## config.mk

```make
export PLATFORM = ihp-sg13g2
export DESIGN_NAME = fc_neuron_seq_flat
export DESIGN_NICKNAME = d
export VERILOG_FILES = /design/src/rtl/fc_neuron_seq_if.sv /design/src/rtl/fc_neuron_seq.sv /design/src/flat_wrapper.sv
export SDC_FILE = /design/constraint.sdc
export NUM_CORES = 2
export LEC_CHECK = 0
export BUFFER_PORTS_ARGS = -buffer_cell sg13g2_buf_2
export CAP_MARGIN = 20
export CELL_PAD_IN_SITES_DETAIL_PLACEMENT = 2
export CELL_PAD_IN_SITES_GLOBAL_PLACEMENT = 2
export CORE_MARGIN = 24
export CORE_UTILIZATION = 48
export CTS_CLUSTER_DIAMETER = 60
export DETAILED_ROUTE_END_ITERATION = 8
export MAX_ROUTING_LAYER = Metal4
export PLACE_DENSITY = 0.88
export SYNTH_ARGS = -nofsm -noshare
export SYNTH_HDL_FRONTEND = slang
export SYNTH_SLANG_ARGS = --single-unit
export TNS_END_PERCENT = 5
```

## constraint.sdc

```tcl
create_clock -name clk -period 55.3 [get_ports clk]
set_input_delay 5.53 -clock clk [delete_from_list [all_inputs] [get_ports clk]]
set_output_delay 5.53 -clock clk [all_outputs]
set_load 0.005 [all_outputs]
```

## src/rtl/fc_neuron_seq_if.sv

```systemverilog
// rtl/fc_neuron_seq_if.sv - input beat stream, weight/bias write port and result stream for fc_neuron_seq
interface fc_neuron_seq_if #(
    parameter int WIDTH = 8,
    parameter int IN    = 128,
    parameter int LANES = 4
);
    localparam int AW  = WIDTH*2 + $clog2(IN) + 1;
    localparam int AWD = $clog2(IN+1);

    logic [WIDTH-1:0] x [0:LANES-1];
    logic             in_valid;
    logic             in_ready;
    logic             w_we;
    logic [AWD-1:0]   w_addr;
    logic [WIDTH-1:0] w_data;
    logic [AW-1:0]    z;
    logic             out_valid;
    logic             out_ready;

    modport master (
        output x, in_valid, w_we, w_addr, w_data, out_ready,
        input  in_ready, z, out_valid
    );

    modport slave (
        input  x, in_valid, w_we, w_addr, w_data, out_ready,
        output in_ready, z, out_valid
    );
endinterface

```

## src/rtl/fc_neuron_seq.sv

```systemverilog
// rtl/fc_neuron_seq.sv - sequential fully-connected neuron, LANES MACs per beat, two-stage product/accumulate pipeline
// Optional ReLU on the result when FC_RELU_EN is defined.
module fc_neuron_seq #(
    parameter int WIDTH = 8,
    parameter int IN    = 128,
    parameter int LANES = 4
) (
    input  logic            clk,
    input  logic            rst,
    fc_neuron_seq_if.slave  bus
);
    localparam int AW    = WIDTH*2 + $clog2(IN) + 1;
    localparam int AWD   = $clog2(IN+1);
    localparam int PW    = 2*WIDTH;
    localparam int BEATS = IN / LANES;
    localparam int CW    = $clog2(BEATS+1);
    localparam int IW    = (IN > 1) ? $clog2(IN) : 1;
    localparam logic [AWD-1:0] BIAS_ADDR = AWD'(IN);
    localparam logic [CW-1:0]  LAST_BEAT = CW'(BEATS-1);

    typedef enum logic [1:0] {IDLE, ACC, DRAIN, OUT} state_t;

    state_t                  state;
    logic [CW-1:0]           cnt;
    logic signed [WIDTH-1:0] w [0:IN-1];
    logic signed [WIDTH-1:0] bias;
    logic signed [PW-1:0]    prod [0:LANES-1];
    logic                    prod_valid;
    logic signed [AW-1:0]    acc;
    logic signed [AW-1:0]    z_r;
    logic                    out_valid_r;

    logic                    accept;
    logic [CW-1:0]           beat_idx;
    logic signed [WIDTH-1:0] wsel [0:LANES-1];
    logic signed [AW-1:0]    psum;
    logic signed [AW-1:0]    final_sum;
    logic signed [AW-1:0]    z_next;

    assign bus.in_ready  = (state == IDLE) ? !bus.w_we : (state == ACC);
    assign bus.z         = z_r;
    assign bus.out_valid = out_valid_r;
    assign accept        = bus.in_valid && bus.in_ready;

    // The first beat is taken from IDLE while cnt still reads 0.
    always_comb begin
        beat_idx = (state == IDLE) ? '0 : cnt;
        for (int k = 0; k < LANES; k++) begin
            wsel[k] = w[IW'(int'(beat_idx)*LANES + k)];
        end
        psum = '0;
        if (prod_valid) begin
            for (int k = 0; k < LANES; k++) begin
                psum = psum + AW'(prod[k]);
            end
        end
        final_sum = acc + psum + AW'(bias);
`ifdef FC_RELU_EN
        z_next = final_sum[AW-1] ? '0 : final_sum;
`else
        z_next = final_sum;
`endif
    end

    always_ff @(posedge clk or posedge rst) begin
        if (rst) begin
            state       <= IDLE;
            cnt         <= '0;
            acc         <= '0;
            prod_valid  <= 1'b0;
            z_r         <= '0;
            out_valid_r <= 1'b0;
            bias        <= '0;
            for (int i = 0; i < IN; i++) begin
                w[i] <= '0;
            end
            for (int k = 0; k < LANES; k++) begin
                prod[k] <= '0;
            end
        end else begin
            prod_valid <= accept;
            if (accept) begin
                for (int k = 0; k < LANES; k++) begin
                    prod[k] <= $signed(bus.x[k]) * wsel[k];
                end
            end
            if (prod_valid) begin
                acc <= acc + psum;
            end

            case (state)
                IDLE: begin
                    if (bus.w_we) begin
                        if (bus.w_addr < BIAS_ADDR) begin
                            w[IW'(bus.w_addr)] <= bus.w_data;
                        end else if (bus.w_addr == BIAS_ADDR) begin
                            bias <= bus.w_data;
                        end
                    end
                    if (accept) begin
                        acc   <= '0;
                        cnt   <= CW'(1);
                        state <= (BEATS == 1) ? DRAIN : ACC;
                    end
                end
                ACC: begin
                    if (accept) begin
                        cnt <= cnt + CW'(1);
                        if (cnt == LAST_BEAT) begin
                            state <= DRAIN;
                        end
                    end
                end
                DRAIN: begin
                    // Retire the last products and fold in the bias in one step.
                    acc         <= final_sum;
                    z_r         <= z_next;
                    out_valid_r <= 1'b1;
                    state       <= OUT;
                end
                OUT: begin
                    if (bus.out_ready) begin
                        out_valid_r <= 1'b0;
                        cnt         <= '0;
                        state       <= IDLE;
                    end
                end
                default: state <= IDLE;
            endcase
        end
    end
endmodule

```

## src/flat_wrapper.sv

```systemverilog
// flat-port wrapper written by rule: the top's interface ports become plain ports
module fc_neuron_seq_flat 
#(
    parameter int WIDTH = 8,
    parameter int IN    = 128,
    parameter int LANES = 4
)
  (clk, rst, bus_x, bus_in_valid, bus_w_we, bus_w_addr, bus_w_data, bus_out_ready, bus_in_ready, bus_z, bus_out_valid);
  fc_neuron_seq_if #(.WIDTH(WIDTH), .IN(IN), .LANES(LANES)) bus_i ();
  input  logic clk;
  input  logic rst;
  input wire logic [$bits(bus_i.x)-1:0] bus_x;
  input wire logic [$bits(bus_i.in_valid)-1:0] bus_in_valid;
  input wire logic [$bits(bus_i.w_we)-1:0] bus_w_we;
  input wire logic [$bits(bus_i.w_addr)-1:0] bus_w_addr;
  input wire logic [$bits(bus_i.w_data)-1:0] bus_w_data;
  input wire logic [$bits(bus_i.out_ready)-1:0] bus_out_ready;
  output wire logic [$bits(bus_i.in_ready)-1:0] bus_in_ready;
  output wire logic [$bits(bus_i.z)-1:0] bus_z;
  output wire logic [$bits(bus_i.out_valid)-1:0] bus_out_valid;
  assign bus_i.x = {>>{bus_x}};
  assign bus_i.in_valid = bus_in_valid;
  assign bus_i.w_we = bus_w_we;
  assign bus_i.w_addr = bus_w_addr;
  assign bus_i.w_data = bus_w_data;
  assign bus_i.out_ready = bus_out_ready;
  assign bus_in_ready = bus_i.in_ready;
  assign bus_z = bus_i.z;
  assign bus_out_valid = bus_i.out_valid;
  fc_neuron_seq #(.WIDTH(WIDTH), .IN(IN), .LANES(LANES)) u_core (.clk(clk), .rst(rst), .bus(bus_i));
endmodule
```

==> out/metrics.cfg <==
[timing]
fin_crit_ns=11.41
maxSlewViolCount=0
fanout_violations=1
worst_pin_slew_ns=1.04
slew_headroom_pct=58.3
fmax_mhz=87.6
finClkSkew_ns=0.0367
rsz0062_at_grt=no
finalSetupViolCount=0
hold_viol=0
setup_tns_ns=0
period_share_pct=20.6

[logic_synthesis]
syn_nets=8164
synth_ff_type=dfrbpq_1
synth_warnings=1
yosysUniqueCellTypes=39
synth_area_um2=134000
synth.ff_latch_count=1154
syn_inst=8111
avgSynthCellArea_um2=16.6
ys_seq_area_share_pct=42.1

[setup_path]
critPathLaunchType=input pin
path_class=input pin to output pin
required_ns=49.77
worstPathMaxFanout=4
worstPathArrival_ns=5.88
end_kind=output pin

[detailed_routing]
viasPerCell=7.87
drtIter0Drc=5115
drcViolationCount=0
wire_per_inst_um=48.4
drtPass1Iterations=5
vias=64800
postRouteAntennaNets=0
drt_wl_total_um=398000

[clocking]
cts_htree_levels=5
cts_buffers=205
cts_tree=done
clockRootBuffer=buf_16
cts.sinks=1154
clockBufferDepth=4
hold_buffers=0
ctsResizeCount=0
cts_setup_buffers=0
cts.clk_slew.worst_paths_ns=0.02
clk_latency_ns=0.45

[grt]
grt_start_max_net_pins=17
grt_pass1_wl_um=579000
grt_pass1_vias=65900
antenna_found_initial=1
overflow=0
track_usage_pct=20.4

[floorplanning]
fp.dieH_um=577
num_rows=139
coreArea_um2=278000
die-area_um2=333000
n_tap_cell=0
dieWidth_um=577
io_pins=79
start_util_pct=48.3

[hold_path]
hold_path.class=register to register

[placed_design]
place_hpwl_um=270000
place.gp.congestion=0.590
io_buffers=78

[run_status]
status=finished with violations
violations=fanout limit

[layout]
area_growth_pct=5.91
fin_util_pct=51.2
drive_gt1_share_pct=3.95
n_antenna_cell=0
finalNetCount=8235

[flow_run]
cap_viol_max_count=0

registers in the layout, indices dropped and copies added (netlist names):
name,count
u_core.state,2
u_core.bias,8
u_core.prod_valid,1
u_core.cnt,6
u_core.bus.out_valid,1
u_core.prod,64
u_core.bus.z,24
u_core.acc,24
u_core.w,1024
layer usage:
metal | global-route usage [%] | wire length (um) | vias up
Metal1 | - | - | 28800
Metal2 | 38.5 | 211000 | 33000
Metal3 | 20.8 | 157000 | 3045
Metal4 | 1.90 | 30200 | 0
Metal5 | - | 0 | -
cells in the final DEF, fill, tap and decap left out, types with 2 or more instances in the layout:
cell	instances
or3_1	41
nor3_1	118
buf_1	819
nand2_2	2
nand2_1	769
nor4_1	30
and4_1	18
a221oi_1	190
or2_1	114
nor2_1	503
mux2_1	1208
a22oi_1	112
buf_8	9
a21o_1	154
inv_2	6
and2_1	141
nor4_2	4
and3_1	47
buf_16	212
mux4_1	68
inv_4	5
o21ai_1	727
nor3_2	3
inv_1	291
dfrbpq_1	1154
a21oi_1	328
a21oi_2	2
nand4_1	46
buf_2	78
nor2b_1	59
xnor2_1	439
nand3b_1	24
or4_1	7
xor2_1	133
nand3_1	140
nand2b_1	222
layout make-up:
type	instances	area [um^2]
Timing Repair Buffer	897	6650
Inverter	271	1480
Clock buffer	221	9830
Sequential cell	1154	56500
Clock inverter	31	203
Multi-Input combinational cell	5653	67600
Fill cell	16500	136000
logic make-up (layout without fill, tap and decap cells):
family / after synthesis / after routing / share of synthesized area [%]
and+or+nand+nor: 2292 / 2292 / 14.3
xor gates and xnor gates: 572 / 572 / 6.18
AOI/OAI and AO/OA: 1513 / 1513 / 11.6
muxes: 1276 / 1276 / 18.2
DFF: 1154 / 1154 / 42.1
buffers and inverters: 1304 / 1420 / 7.61
cell usage after synthesis, types with 47 or more instances:
library cell / count / area share [%]
a21o_1: 154 / 1.5
a21oi_1: 328 / 2.2
a221oi_1: 190 / 2.1
a22oi_1: 112 / 0.90
and2_1: 141 / 0.95
and3_1: 47 / 0.44
buf_1: 749 / 4.0
buf_2: 170 / 1.1
buf_4: 102 / 1.1
dfrbpq_1: 1154 / 42
inv_1: 269 / 1.1
mux2_1: 1208 / 16
mux4_1: 68 / 1.9
nand2_1: 769 / 4.2
nand2b_1: 222 / 1.5
nand3_1: 140 / 0.95
nor2_1: 503 / 2.7
nor2b_1: 59 / 0.40
nor3_1: 118 / 0.80
o21ai_1: 727 / 4.9
or2_1: 114 / 0.77
xnor2_1: 439 / 4.7
xor2_1: 133 / 1.4
per-stage QoR:
stage               hold WS [ns]  std cells  cell area, um^2  setup WS (ns)
finish                     0.289       8227           142000          43.89
global route               0.303       8227           142000          43.86
CTS                        0.295       8227           142000          43.88
detailed placement         0.281       7975           132000          43.89
global placement           0.275       7975           132000          43.89
floorplan                  0.262       8111           134000          30.25
worst paths after layout:
kind / startpoint / to / slack [ns] / cells past startpoint
setup / recovery: bus_w_we / bus_in_ready / 43.89 / 3
hold / removal: u_core.bus.z[0]$_DFFE_PP0P_ / u_core.bus.z[0]$_DFFE_PP0P_ / 0.29 / 2
setup reg to reg: u_core.state[1]$_DFFE_PP0P_ / u_core.prod[15]$_DFFE_PP0P_ / 48.06 / 30
hold reg to reg: u_core.bus.z[0]$_DFFE_PP0P_ / u_core.bus.z[0]$_DFFE_PP0P_ / 0.29 / 2
max in group asynchronous: rst / u_core.w[762]$_DFFE_PP0P_ / 46.83 / 13
min in group asynchronous: rst / u_core.w[550]$_DFFE_PP0P_ / 5.50 / 2
worst max-delay path, cell delays in order:
cell	delay (ns)
buf_2	0.10
a21oi_1	0.13
buf_2	0.12
Power is left out: the tool's default activity adds up to more than one toggle a clock period on the data nets, which glitch-free logic cannot reach.
